### src/rtl/fp_addsub_arbiter_if.sv
// Request and response channels between requesters, the shared-adder
// arbiter and the response consumer.
interface fp_addsub_arbiter_if #(
    parameter int NREQ = 4,
    parameter int IDW  = 2
);
    logic [NREQ-1:0]    req_valid;
    logic [NREQ-1:0]    req_ready;
    logic [NREQ*32-1:0] req_a;
    logic [NREQ*32-1:0] req_b;
    logic [NREQ-1:0]    req_sub;
    logic               rsp_valid;
    logic               rsp_ready;
    logic [IDW-1:0]     rsp_id;
    logic [31:0]        rsp_res;
    logic [2:0]         rsp_flags;

    modport master (
        output req_valid, req_a, req_b, req_sub, rsp_ready,
        input  req_ready, rsp_valid, rsp_id, rsp_res, rsp_flags
    );

    modport slave (
        input  req_valid, req_a, req_b, req_sub, rsp_ready,
        output req_ready, rsp_valid, rsp_id, rsp_res, rsp_flags
    );
endinterface

### src/rtl/fp_addsub_arbiter.sv
// Round-robin scheduler sharing one combinational FP adder/subtractor
// among NREQ requesters; one operation in flight, tagged response.
module fp_addsub_arbiter #(
    parameter int NREQ = 4,
    parameter int IDW  = 2
) (
    input  logic                clk,
    input  logic                rst_n,
    fp_addsub_arbiter_if.slave  bus,
    output logic [31:0]         fpu_a,
    output logic [31:0]         fpu_b,
    input  logic [31:0]         fpu_res,
    input  logic                fpu_uf,
    input  logic                fpu_of,
    input  logic                fpu_exc,
    output logic                busy
);
    localparam logic [1:0] S_IDLE = 2'd0;
    localparam logic [1:0] S_EXEC = 2'd1;
    localparam logic [1:0] S_RESP = 2'd2;

    logic [1:0]     r_state;
    logic [IDW-1:0] r_rr_ptr;
    logic [IDW-1:0] r_id_q;
    logic [31:0]    r_fpu_a;
    logic [31:0]    r_fpu_b;
    logic [31:0]    r_rsp_res;
    logic [2:0]     r_rsp_flags;
    logic [IDW-1:0] r_rsp_id;
    logic           r_busy;

    logic           w_found;
    logic [IDW-1:0] w_gidx;
    logic [IDW-1:0] w_next_ptr;
    logic [31:0]    w_a;
    logic [31:0]    w_b;
    logic           w_sub;

    // First valid requester at or after rr_ptr, wrapping modulo NREQ
    always_comb begin
        int j;
        w_found = 1'b0;
        w_gidx  = '0;
        for (int k = 0; k < NREQ; k++) begin
            j = int'(r_rr_ptr) + k;
            if (j >= NREQ) j = j - NREQ;
            if (!w_found && bus.req_valid[j]) begin
                w_found = 1'b1;
                w_gidx  = IDW'(j);
            end
        end
    end

    always_comb begin
        w_a   = '0;
        w_b   = '0;
        w_sub = 1'b0;
        for (int k = 0; k < NREQ; k++) begin
            if (w_gidx == IDW'(k)) begin
                w_a   = bus.req_a[32*k +: 32];
                w_b   = bus.req_b[32*k +: 32];
                w_sub = bus.req_sub[k];
            end
        end
    end

    always_comb begin
        bus.req_ready = '0;
        if (rst_n && r_state == S_IDLE && w_found)
            bus.req_ready[w_gidx] = 1'b1;
    end

    assign w_next_ptr = (w_gidx == IDW'(NREQ - 1)) ? '0 : w_gidx + 1'b1;

    always_ff @(posedge clk) begin
        if (!rst_n) begin
            r_state     <= S_IDLE;
            r_rr_ptr    <= '0;
            r_id_q      <= '0;
            r_fpu_a     <= '0;
            r_fpu_b     <= '0;
            r_rsp_res   <= '0;
            r_rsp_flags <= '0;
            r_rsp_id    <= '0;
            r_busy      <= 1'b0;
        end else begin
            case (r_state)
                S_IDLE: begin
                    if (w_found) begin
                        r_fpu_a  <= w_a;
                        r_fpu_b  <= {w_b[31] ^ w_sub, w_b[30:0]};
                        r_id_q   <= w_gidx;
                        r_rr_ptr <= w_next_ptr;
                        r_state  <= S_EXEC;
                        r_busy   <= 1'b1;
                    end
                end
                S_EXEC: begin
                    r_rsp_res   <= fpu_res;
                    r_rsp_flags <= {fpu_exc, fpu_of, fpu_uf};
                    r_rsp_id    <= r_id_q;
                    r_state     <= S_RESP;
                end
                S_RESP: begin
                    if (bus.rsp_ready) begin
                        r_state <= S_IDLE;
                        r_busy  <= 1'b0;
                    end
                end
                default: begin
                    r_state <= S_IDLE;
                    r_busy  <= 1'b0;
                end
            endcase
        end
    end

    assign fpu_a         = r_fpu_a;
    assign fpu_b         = r_fpu_b;
    assign busy          = r_busy;
    assign bus.rsp_valid = (r_state == S_RESP);
    assign bus.rsp_res   = r_rsp_res;
    assign bus.rsp_flags = r_rsp_flags;
    assign bus.rsp_id    = r_rsp_id;
endmodule

### src/flat_wrapper.sv
// flat-port wrapper written by rule: the top's interface ports become plain ports
module fp_addsub_arbiter_flat 
#(
    parameter int NREQ = 4,
    parameter int IDW  = 2
)
  (clk, rst_n, fpu_a, fpu_b, fpu_res, fpu_uf, fpu_of, fpu_exc, busy, bus_req_valid, bus_req_a, bus_req_b, bus_req_sub, bus_rsp_ready, bus_req_ready, bus_rsp_valid, bus_rsp_id, bus_rsp_res, bus_rsp_flags);
  fp_addsub_arbiter_if #(.NREQ(NREQ), .IDW(IDW)) bus_i ();
  input  logic clk;
  input  logic rst_n;
  output logic [31:0] fpu_a;
  output logic [31:0] fpu_b;
  input  logic [31:0] fpu_res;
  input  logic fpu_uf;
  input  logic fpu_of;
  input  logic fpu_exc;
  output logic busy;
  input wire logic [$bits(bus_i.req_valid)-1:0] bus_req_valid;
  input wire logic [$bits(bus_i.req_a)-1:0] bus_req_a;
  input wire logic [$bits(bus_i.req_b)-1:0] bus_req_b;
  input wire logic [$bits(bus_i.req_sub)-1:0] bus_req_sub;
  input wire logic [$bits(bus_i.rsp_ready)-1:0] bus_rsp_ready;
  output wire logic [$bits(bus_i.req_ready)-1:0] bus_req_ready;
  output wire logic [$bits(bus_i.rsp_valid)-1:0] bus_rsp_valid;
  output wire logic [$bits(bus_i.rsp_id)-1:0] bus_rsp_id;
  output wire logic [$bits(bus_i.rsp_res)-1:0] bus_rsp_res;
  output wire logic [$bits(bus_i.rsp_flags)-1:0] bus_rsp_flags;
  assign bus_i.req_valid = bus_req_valid;
  assign bus_i.req_a = bus_req_a;
  assign bus_i.req_b = bus_req_b;
  assign bus_i.req_sub = bus_req_sub;
  assign bus_i.rsp_ready = bus_rsp_ready;
  assign bus_req_ready = bus_i.req_ready;
  assign bus_rsp_valid = bus_i.rsp_valid;
  assign bus_rsp_id = bus_i.rsp_id;
  assign bus_rsp_res = bus_i.rsp_res;
  assign bus_rsp_flags = bus_i.rsp_flags;
  fp_addsub_arbiter #(.NREQ(NREQ), .IDW(IDW)) u_core (.clk(clk), .rst_n(rst_n), .bus(bus_i), .fpu_a(fpu_a), .fpu_b(fpu_b), .fpu_res(fpu_res), .fpu_uf(fpu_uf), .fpu_of(fpu_of), .fpu_exc(fpu_exc), .busy(busy));
endmodule
### config.mk
export PLATFORM = ihp-sg13g2
export DESIGN_NAME = fp_addsub_arbiter_flat
export DESIGN_NICKNAME = d
export VERILOG_FILES = /design/src/rtl/fp_addsub_arbiter_if.sv /design/src/rtl/fp_addsub_arbiter.sv /design/src/flat_wrapper.sv
export SDC_FILE = /design/constraint.sdc
export NUM_CORES = 1
export LEC_CHECK = 0
export BUFFER_PORTS_ARGS = -buffer_cell sg13g2_buf_2
export CAP_MARGIN = 20
export CELL_PAD_IN_SITES_DETAIL_PLACEMENT = 1
export CELL_PAD_IN_SITES_GLOBAL_PLACEMENT = 2
export CORE_MARGIN = 35
export CORE_UTILIZATION = 29
export CTS_BUF_LIST = sg13g2_buf_4 sg13g2_buf_8
export DETAILED_ROUTE_END_ITERATION = 6
export PLACE_DENSITY = 0.95
export SYNTH_ARGS = -nofsm -noshare
export SYNTH_HDL_FRONTEND = slang
export SYNTH_SLANG_ARGS = --single-unit
### constraint.sdc
create_clock -name clk -period 1.6 [get_ports clk]
set_input_delay 0.16 -clock clk [delete_from_list [all_inputs] [get_ports clk]]
set_output_delay 0.16 -clock clk [all_outputs]
set_load 0.02 [all_outputs]
# After elaboration in Yosys (flattened, before gate mapping)
# Cells that the tools add are included.
dict set report classes {
  add_sub_neg 8
  magnitude_cmp 10
  eq_ne 7
  mux 46
  n_bitwise 2
  reduce_logical 14
}
# cell n
set op_table {}
lappend op_table {{$mux 32} 12}
lappend op_table {{$lt 32x4->1 const B} 4}
lappend op_table {{$ge 32x4->1 const B} 3}
lappend op_table {{$sub 32x4->32 const B} 3}
lappend op_table {{$mux 1} 19}
lappend op_table {{$mux 2} 7}
lappend op_table {{$bmux 1 s2} 4}
lappend op_table {{$add 2x2->3 const B} 2}
lappend op_table {{$eq 2x2->1 const B} 3}
lappend op_table {{$logic_and 1x1->1} 6}
lappend op_table {{$pmux 2 s3} 1}
lappend op_table {{$eq 2x1->1 const B} 2}
lappend op_table {{$logic_not 2->1} 2}
lappend op_table {{$mux 4} 1}
lappend op_table {{$reduce_and 2->1} 2}
lappend op_table {{$sub 2x3->4 const B} 1}
lappend op_table {{$add 2x1->3 const B} 1}
lappend op_table {{$ge 2x3->1 const B} 1}
lappend op_table {{$logic_not 1->1} 3}
lappend op_table {{$lt 2x3->1 const B} 1}
lappend op_table {{$pmux 1 s3} 1}
lappend op_table {{$reduce_and 3->1} 1}
lappend op_table {{$add 2x1->2 const B} 1}
lappend op_table {{$demux 1 s2} 1}
lappend op_table {{5 further kinds} 5}
dict set report totals {
  register_bits 108
  wordCells 96
}

# Logic depth before layout (Yosys ltp)
# Gate-level depths: netlist of the first run.
dict set report depth {
  depth_word 21
  mapped_depth 9
}

# Least setup slack after synthesis of the first run
# Ideal clock, no wire load.
dict set report synth_path {
  path_type {flip-flop to flip-flop}
  from {register u_core.r_rr_ptr[1]}
  to {register u_core.r_fpu_b[31] (netlist: u_core.fpu_b[31])}
  setup_time_ns 0.138
  t_arrival_ns 0.959
  required_time_ns 1.462
  setup_slack_ns 0.503
  path_stages_with_launch 10
  path_buffers 4
  synth_period_minus_slack_ns 1.097
  path_cell_list {dfrbpq_1 buf_8 inv_2 or4_1 buf_4 buf_8 buf_8 nand3_1 o21ai_1 a221oi_1}
}
dict set report synth_between {
  elab_chain_cells 21
  word_cells_on_any_way 55
}
# item line
set synth_lines {}
lappend synth_lines {{start: declaration} fp_addsub_arbiter.sv:23} ;# logic [IDW-1:0] r_rr_ptr;
lappend synth_lines {{start signal: assignment} fp_addsub_arbiter.sv:93} ;# r_rr_ptr <= w_next_ptr;
lappend synth_lines {{parallel branches: the longest is 21 deep, another holds $sub 32x4->32} n/a}
lappend synth_lines {{end signal: assignment} fp_addsub_arbiter.sv:91} ;# r_fpu_b <= {w_b[31] ^ w_sub, w_b[30:0]};
lappend synth_lines {{end: declaration} fp_addsub_arbiter.sv:26} ;# logic [31:0] r_fpu_b;
# Parallel ways; which one is timed is not known. The select of a mux whose other input is x is not followed.
# A chain may end at the register's enable or synchronous reset.

# Final worst setup path of the first run
dict set report layout_path {
  from {register u_core.r_rr_ptr[0]}
  to {output port bus_req_ready[3]}
}
dict set report layout_between {
  elab_chain_cells 20
  word_cells_on_any_way 48
}
# item line
set layout_lines {}
lappend layout_lines {{parallel branches: the longest is 19 deep, another holds $sub 32x4->32} n/a}
lappend layout_lines {{$mux 4 *} fp_addsub_arbiter.sv:69} ;# if (rst_n && r_state == S_IDLE && w_found)
lappend layout_lines {{end: declaration} flat_wrapper.sv:23} ;# output wire logic [$bits(bus_i.req_ready)-1:0] bus_req_ready;
# Mark *: on every way between the ends. The select of a mux whose other input is x is not followed.

==> results of run 1 <==
## repair_timing
| action | 4_1_cts | 5_1_grt |
|---|---|---|
| gates resized for setup | 0 | 2 |
| hold buffers | 0 | 0 |
| endpoints found under the setup margin | 0 | 6 |
| setup buffers | 0 | 0 |
## routing by layer
| metal | global-route usage (%) | vias to the layer above | part of all wire [%] |
|---|---|---|---|
| Metal5 | 0 | - | 0 |
| Metal4 | 0.01653 | 0 | 1.4 |
| Metal3 | 15.69 | 107 | 49 |
| Metal2 | 20.32 | 3630 | 49 |
| Metal1 | - | 4016 | - |
## final cells by class
cell class                 count  area [um^2]
tie                          108        783.8
fill                        3172        24990
timing repair buffer         560         4935
inverter                      72        395.5
sequential                   108         5293
multi-input combinational    521         5704
clock inverter                 4        21.77
clock buffer                  17        401.0
## final timing paths
path,end,cells past startpoint,slack [ps]
max reg2reg,u_core.fpu_a[31],9,160
min,u_core.r_state[1],4,150
min reg2reg,u_core.r_id_q[0],2,310
max,bus_req_ready[3],5,130
## stage by stage
stage	setup WS, ps	instance area, um^2	power [mW]
5_1_grt	10.81	17530	8.337
4_1_cts	85.82	17530	8.012
3_5_place_dp	97.20	17110	6.501
3_3_place_gp	186.6	17100	6.437
2_1_floorplan	503.2	13420	5.571
6_report	132.1	17530	7.957
## state kept, by name, summed over array words and instances (netlist names), 2 cells and up
signal,cells
u_core.bus.rsp_res,32
u_core.fpu_a,32
u_core.fpu_b,32
u_core.bus.rsp_flags,3
u_core.bus.rsp_id,2
u_core.r_id_q,2
u_core.r_rr_ptr,2
u_core.r_state,2
## synthesized netlist by cell type, drive strengths merged
library cell and count:
inv 72, a21oi 129, nand2 4, or3 1, and2 39, nor2b 12, or4 2, a22oi 1
a21o 2, xnor2 2, tiehi 1, dfrbpq 108, or2 2, and3 64, mux2 37, o21ai 138
xor2 2, nor3 3, nor4 1, nand2b 2, buf 89, a221oi 67, nor2 9, nand3 4
## report_power, final
part	internal [mW]	switching, mW
logic	0.925	1.32
registers	4.10	0.127
clock network	0.784	0.701
## cell families (layout without fill, tap and decap cells)
group                  count (synthesis)  after routing  synth area share, %
AND/OR/NAND/NOR                      143            143                12.21
XOR/XNOR                               4              4               0.4593
flip-flops                           108            108                41.85
other                                  1            108              0.05741
buffers and inverters                161            653                12.96
multiplexers                          37             37                5.311
AO/OA/AOI/OAI                        337            337                27.14
## critical path, stage by stage, from the launching register on
cell      delay [ps]
dfrbpq_1         270
inv_1             90
a221oi_1         200
buf_1            230
nor2b_1          150
buf_2            130
==> results by group, run 1 <==
Detailed routing
  • Drt wl/cell: 38.86 um
  • ANT nets after route: 0
  • Wl on Metal2: 26.53 mm
  • Remaining DRCs: 0
  • Metal4 WL: 754 um
  • Initial DRC count: 434
  • Metal3 wire length: 26.73 mm
  • Detailed Routing Iterations Pass 1: 4
  • Vias per Instance: 5.578
  • DR vias: 7,753
  • Post-Route WL: 54.01 mm

Final layout
  • Commonest cells after routing, fill and taps aside: 430 x buf_2, 138 x o21ai_1, 129 x a21oi_1
  • Ant. Diodes: 0
  • Final std cells w/o fill: 1,390
  • Most common cell after layout, fill and taps aside: buf_2
  • Share of cells above drive strength 1: 33.31%
  • Final Core Density: 41.24%
  • P&R area growth vs syn: 38.71%
  • Nets: 1,690

Timing
  • Final Hold Viols: 0
  • Tmin final: 1468 ps
  • Worst Tran Pin Value: 286.3 ps
  • Final Cycle Share: 91.75%
  • Worst slew margin: 88.58%
  • Pins over their slew limit: 0
  • Setup TNS: 0 ps
  • Final setup fails: 0
  • Max-fanout violation count: 1
  • RSZ-0062 raised after global routing: no
  • Clk_skew: 4.956 ps
  • Hold_ws: 152.4 ps
  • FMAX: 681.2 MHz

Synthesis
  • Most area-consuming cells after synthesis: dfrbpq_1 42%, o21ai_1 9.9%, a21oi_1 9.3%
  • Sequential-to-total area share from yosys stat: 41.85%
  • Cells after Synth: 791
  • Largest area contributor in the netlist: dfrbpq_1
  • Synth Cell Area: 12,640 um^2
  • Syn Area/Cell: 15.98 um^2
  • Number of synthesized register bits: 108
  • Yosys top cell area share: 41.85%
  • Yosys cell types: 31
  • Yosys warns: 1

Die
  • I/O pins: 409
  • Core Area: 42,520 um^2
  • Die width: 278.8 um
  • Die Ht: 278.8 um
  • Rows: 54
  • Tap cell count: 0
  • Area of the die: 77,720 um^2
  • Starting density of the core: 29.73%

CTS
  • Worst-skew pair later-pin latency: 240 ps
  • Root Driver: buf_8
  • CTS tree: built
  • H-Tree Depth: 4
  • Cts bufs inserted: 17
  • Clock slew at reported path FFs: 40 ps
  • CTS sink count: 108
  • Max clock buf depth: 2

Power and ir drop
  • P_leak: 1522 nW
  • Peak supply drop: 0.004114 V
  • P per Cell Area: 453.8 nW/um^2

Global route
  • Remaining Overflow, GRT: 0
  • Largest net degree at the start of global routing: 17
  • Gr usage total: 8.904%
  • First-pass GRT wire length: 73.38 mm
  • Vias in the first global route: 8,514
  • Initial antenna violation count: 0

Setup path
  • CP endpoint kind: output port
  • WP data required: 1440 ps
  • Crit path launch type: register
  • Worst-path maximum fanout: 8
  • Worst Setup Path Type: reg2out
  • Reg2reg start: u_core.r_rr_ptr[0]
  • Critical Path AT: 1310 ps
  • Critical Path Source: u_core.r_rr_ptr[0]

Placement
  • Placed Cells: 1,369
  • Final HPWL DP: 47.61 mm
  • Port Buf Inserts: 408
  • Routability cong.: 0.6328

Hold path
  • Worst Hold Class: in2reg
  • Worst Hold Launch: bus_rsp_ready

Outcome
  • Failing checks: max-fanout violations
  • Status: finished, violations left

Job
  • Max Cap Violations: 0
No activity file was read; power rests on OpenSTA's default activity.
==> run 2, diff against run 1 <==
--- a/config.mk
+++ b/config.mk
@@ -10,10 +10,10 @@
 export CELL_PAD_IN_SITES_DETAIL_PLACEMENT = 1
 export CELL_PAD_IN_SITES_GLOBAL_PLACEMENT = 2
 export CORE_MARGIN = 35
-export CORE_UTILIZATION = 29
+export CORE_UTILIZATION = 25
 export CTS_BUF_LIST = sg13g2_buf_4 sg13g2_buf_8
 export DETAILED_ROUTE_END_ITERATION = 6
-export PLACE_DENSITY = 0.95
+export PLACE_DENSITY = 0.86
 export SYNTH_ARGS = -nofsm -noshare
 export SYNTH_HDL_FRONTEND = slang
 export SYNTH_SLANG_ARGS = --single-unit
==> results by group, run 2 (same netlist as run 1, synthesis figures left out) <==
CTS
  • Cts bufs inserted: 17
  • Worst-skew pair later-pin latency: 240 ps
  • Hold Buf Count CTS: 0
  • CTS sink count: 108
  • Root Driver: buf_8
  • CTS tree: built
  • Max clock buf depth: 2
  • H-Tree Depth: 4
  • Clock slew at reported path FFs: 40 ps

Detailed routing
  • Drt wl/cell: 40.50 um
  • Detailed Routing Iterations Pass 1: 4
  • Initial DRC count: 482
  • Remaining DRCs: 0
  • DR vias: 7,805
  • Post-Route WL: 55.93 mm
  • ANT nets after route: 0
  • Vias per Instance: 5.652

Die
  • Tap cell count: 0
  • I/O pins: 409
  • Rows: 58
  • Core Area: 49,250 um^2
  • Die width: 294.9 um
  • Area of the die: 86,950 um^2
  • Starting density of the core: 25.67%
  • Die Ht: 294.9 um

Setup path
  • Worst-path maximum fanout: 7
  • Critical Path AT: 1310 ps
  • Worst Setup Path Type: reg2out
  • Worst reg2reg endpoint: u_core.fpu_b[29]
  • Crit path launch type: register
  • R2R depth: 9
  • Reg2reg start: u_core.r_rr_ptr[0]
  • WP data required: 1440 ps
  • Register-to-Register Setup Slack: 130 ps
  • CP endpoint kind: output port

Outcome
  • Status: finished, violations left
  • Failing checks: max-fanout violations

Job
  • Max Cap Violations: 0

Power and ir drop
  • P_leak: 1946 nW
  • P per Cell Area: 456.8 nW/um^2
  • Peak supply drop: 0.006422 V

Final layout
  • Ant. Diodes: 0
  • Most common cell after layout, fill and taps aside: buf_2
  • Share of cells above drive strength 1: 33.89%
  • Filler instances: 3,693
  • Final std cells w/o fill: 1,381
  • P&R area growth vs syn: 39.21%
  • Multi-input logic area: 5704 um^2
  • Nets: 1,681
  • Sequential cell area: 5293 um^2
  • Commonest cells after routing, fill and taps aside: 428 x buf_2, 138 x o21ai_1, 129 x a21oi_1

Timing
  • Final Cycle Share: 92.10%
  • Worst slew margin: 89.11%
  • Final setup fails: 0
  • Max-fanout violation count: 1
  • Final Hold Viols: 0
  • Pins over their slew limit: 0
  • FMAX: 678.6 MHz
  • Worst Tran Pin Value: 273.0 ps
  • Hold_ws: 150.5 ps
  • Tmin final: 1474 ps
  • Clk_skew: 8.626 ps
  • RSZ-0062 raised after global routing: no

Hold path
  • Worst Hold Class: in2reg
  • WHS Endpoint: u_core.fpu_a[6]
  • Worst Hold Launch: rst_n
  • Worst hold stages: 3

Global route
  • Gr usage total: 8.207%
  • Initial antenna violation count: 0
  • Largest net degree at the start of global routing: 17
  • First-pass GRT wire length: 75.34 mm
  • Remaining Overflow, GRT: 0
  • Vias in the first global route: 8,607

Placement
  • Routability cong.: 0.6332
  • Placed Cells: 1,357
  • Port Buf Inserts: 408
  • Final HPWL DP: 48.73 mm
[run 2: cell count changes in the layout (fill, tap and decap cells not counted)]
cell	before	now
buf_1	120	106
buf_2	430	428
buf_4	8	6
buf_8	19	28
[run 2: per-stage QoR]
step / total power [mW] / TNS [ps] / util (%) / setup slack, ps / instance area (um^2)
3_5_place_dp: 6.552 / -0.2450 / 34.78 / -0.2450 / 17130
5_1_grt: 8.433 / 0 / 35.73 / 9.371 / 17600
4_1_cts: 8.108 / 0 / 35.68 / 18.10 / 17570
6_report: 8.039 / 0 / 35.73 / 126.3 / 17600
2_1_floorplan: 5.571 / 0 / - / 503.2 / 13420
3_3_place_gp: 6.493 / 0 / 34.75 / 110.7 / 17110
[run 2: worst max path at each step]
stage	startpoint	cells after the start	end	slack, ps
floorplan	u_core.r_rr_ptr[1]	9	u_core.fpu_b[31]	500
global placement	u_core.r_rr_ptr[1]	7	u_core.fpu_a[30]	110
detailed placement	bus_req_valid[2]	10	u_core.fpu_a[0]	-0.2
CTS	u_core.r_rr_ptr[0]	9	u_core.fpu_a[0]	20
global route	u_core.r_rr_ptr[1]	9	u_core.fpu_b[12]	9
finish	u_core.r_rr_ptr[1]	7	bus_req_ready[1]	130
[run 2: cell type report]
cell class / instances / share of cell area, %
clock buffers: 17 / 2.279
clock inverters: 4 / 0.1237
inverters: 72 / 2.248
multi-input cells: 521 / 32.42
flip-flops and latches: 108 / 30.08
tie cells: 108 / 4.454
repair buffers: 551 / 28.40
[run 2: metal layers]
layer / GRT usage, % / routed length [um]
Metal5: 0 / 24
Metal4: 0.2360 / 940
Metal3: 14.51 / 27500
Metal2: 18.44 / 27460
[run 2: report_power, final]
part | total [mW] | switching (mW) | internal [mW]
Clock | 1.53 | 0.742 | 0.785
Combinational | 2.28 | 1.33 | 0.959
Sequential | 4.23 | 0.130 | 4.10
Total | 8.04 | 2.20 | 5.84
[run 2: what timing repair did]
action | in CTS | in global routing
gates resized for setup | 1 | 5
pin swaps | 1 | 2
setup endpoints to repair | 1 | 25
setup buffers | 2 | 2
[run 2: critical path, cell delays in order, from the launching register on]
cell and delay [ps]:
dfrbpq_2 210, inv_2 70, o21ai_1 80, a221oi_1 200, buf_8 130, buf_2 130
nor2b_1 120, buf_2 140
==> run 3, diff against run 2 <==
--- a/config.mk
+++ b/config.mk
@@ -6,7 +6,6 @@
 export NUM_CORES = 1
 export LEC_CHECK = 0
 export BUFFER_PORTS_ARGS = -buffer_cell sg13g2_buf_2
-export CAP_MARGIN = 20
 export CELL_PAD_IN_SITES_DETAIL_PLACEMENT = 1
 export CELL_PAD_IN_SITES_GLOBAL_PLACEMENT = 2
 export CORE_MARGIN = 35
==> constraint.sdc (replaced) <==
create_clock -name clk -period 1.6 [get_ports clk]
set_input_delay 0.08 -clock clk [delete_from_list [all_inputs] [get_ports clk]]
set_output_delay 0.08 -clock clk [all_outputs]
set_load 0.02 [all_outputs]
==> results by group, run 3 (same netlist as run 1, synthesis figures left out) <==
CTS
  • Worst-skew pair later-pin latency: 240 ps
  • Max clock buf depth: 2
  • Root Driver: buf_8
  • Cts bufs inserted: 17
  • Clock slew at reported path FFs: 40 ps
  • CTS sink count: 108
  • CTS tree: built
  • H-Tree Depth: 4

Job
  • Max Cap Violations: 0

Timing
  • Max-fanout violation count: 1
  • Pins over their slew limit: 0
  • Final Cycle Share: 90.33%
  • Hold_ws: 78.31 ps
  • Clk_skew: 6.876 ps
  • FMAX: 691.9 MHz
  • Final Hold Viols: 0
  • Tmin final: 1445 ps
  • RSZ-0062 raised after global routing: no
  • Worst slew margin: 88.88%
  • Setup ws final: 154.7 ps
  • Worst Tran Pin Value: 278.8 ps
  • Setup TNS: 0 ps
  • Final setup fails: 0

Die
  • Area of the die: 86,950 um^2
  • Die Ht: 294.9 um
  • Core Area: 49,250 um^2
  • I/O pins: 409
  • Tap cell count: 0
  • Starting density of the core: 25.67%
  • Rows: 58
  • Die width: 294.9 um

Setup path
  • Worst reg2reg endpoint: u_core.fpu_a[18]
  • Register-to-Register Setup Slack: 150 ps
  • Crit path buffers/inverters: 4
  • Critical Path AT: 1560 ps
  • CP endpoint kind: register
  • WP data required: 1710 ps
  • Worst Setup Path Type: reg2reg
  • Worst path max stage delay: 200 ps
  • Critical-path top delay cell: dfrbpq_1
  • Worst-path maximum fanout: 8
  • Worst-path cell chain: buf_1, o21ai_1, a221oi_1, buf_2, buf_1, buf_2, a221oi_1, a21oi_1
  • R2R depth: 8
  • Crit path launch type: register
  • Reg2reg start: u_core.r_rr_ptr[1]
  • Delay-heaviest family, CP: buffers and inverters

Detailed routing
  • ANT nets after route: 0
  • DR vias: 7,704
  • Initial DRC count: 468
  • Vias per Instance: 5.554
  • Detailed Routing Iterations Pass 1: 4
  • Drt wl/cell: 39.28 um
  • Post-Route WL: 54.48 mm
  • Remaining DRCs: 0

Power and ir drop
  • Gate power share: 28.3%
  • Switch Pwr: 2.181 mW
  • P_leak: 1940 nW
  • Peak supply drop: 0.004307 V
  • Clock power frac: 19.0%
  • Internal: 5.835 mW
  • P per Cell Area: 456.1 nW/um^2
  • Switching share of power: 27.20%
  • Seq pwr share: 52.6%

Final layout
  • Filler instances: 3,705
  • Commonest cells after routing, fill and taps aside: 429 x buf_2, 138 x o21ai_1, 129 x a21oi_1
  • Share of cells above drive strength 1: 33.45%
  • Most common cell after layout, fill and taps aside: buf_2
  • Final std cells w/o fill: 1,387
  • P&R area growth vs syn: 39.07%
  • Nets: 1,687
  • Ant. Diodes: 0

Placement
  • Final HPWL DP: 47.94 mm
  • Placed Cells: 1,365
  • Setup WS pre-CTS: 1.133 ps
  • Routability cong.: 0.6406
  • Port Buf Inserts: 408

Global route
  • Remaining Overflow, GRT: 0
  • First-pass GRT wire length: 73.30 mm
  • Initial antenna violation count: 0
  • Gr usage total: 7.978%
  • Vias in the first global route: 8,321
  • Largest net degree at the start of global routing: 17

Hold path
  • Worst hold stages: 4
  • WHS Endpoint: u_core.busy
  • Worst Hold Class: in2reg
  • Worst Hold Launch: bus_rsp_ready

Outcome
  • Status: finished, violations left
  • Failing checks: max-fanout violations
==> run 3: changes by cell type in the layout (fill, tap and decap cells not counted), sizes merged <==
cell	delta
buf	+6
==> run 3: timing repair <==
| item | in CTS | in global routing |
|---|---|---|
| hold endpoints to repair | 0 | 0 |
| hold buffers | 0 | 0 |
| setup endpoints to repair | 4 | 7 |
| pin swaps | 1 | 0 |
| cloned | 0 | 0 |
| setup buffers | 1 | 0 |
| resized for setup | 0 | 3 |
==> run 3: metrics by stage <==
step	util (%)	cell area, um^2	power [mW]
floorplan	-	13420	5.571
finish	35.69	17580	8.018
global placement	34.80	17140	6.485
CTS	35.68	17570	8.092
detailed placement	34.80	17140	6.535
global route	35.69	17580	8.416
==> run 3: how the worst max path moves through the flow <==
stage | startpoint | end | slack, ps | depth (start not counted)
CTS | u_core.r_rr_ptr[1] | bus_req_ready[0] | 50 | 7
finish | u_core.r_rr_ptr[1] | u_core.fpu_a[18] | 150 | 8
floorplan | u_core.r_rr_ptr[1] | u_core.fpu_b[31] | 500 | 9
global placement | u_core.r_rr_ptr[1] | u_core.fpu_b[21] | 60 | 7
detailed placement | u_core.r_rr_ptr[1] | u_core.fpu_b[21] | 1 | 7
global route | u_core.r_rr_ptr[1] | u_core.fpu_a[1] | 3 | 8
==> run 3: layout make-up <==
type / count / area [um^2] / area share [%]
multi-input cells: 521 / 5706 / 32.46
flip-flops and latches: 108 / 5291 / 30.10
clock buffers: 17 / 401.0 / 2.281
tie cells: 108 / 783.8 / 4.459
clock inverters: 4 / 21.77 / 0.1239
inverters: 72 / 395.5 / 2.250
repair buffers: 557 / 4981 / 28.33
==> run 3: worst reg2reg max path, delay by kind of cell (launching register included) <==
family / cells / stage delay [ps]
buf+inv: 4 / 650
compound gates: 4 / 470
flops: 1 / 200
==> run 3: power groups by stage <==
stage                     logic [mW]  registers (mW)  clock network (mW)
after floorplan                 1.16            4.41                   0
after global placement          2.24            4.24                   0
after detailed placement        2.28            4.26                   0
after CTS                       2.29            4.22                1.58
after global routing            2.50            4.24                1.68
final                           2.27            4.22                1.53
==> run 3: metal layers <==
layer	part of all wire [%]	vias to the layer above	global-route usage (%)	routed length (um)
Metal5	0	-	0	0
Metal4	1.6	0	0	897
Metal3	50	131	14.20	27000
Metal2	49	3564	18.04	26580
Metal1	-	4009	-	-
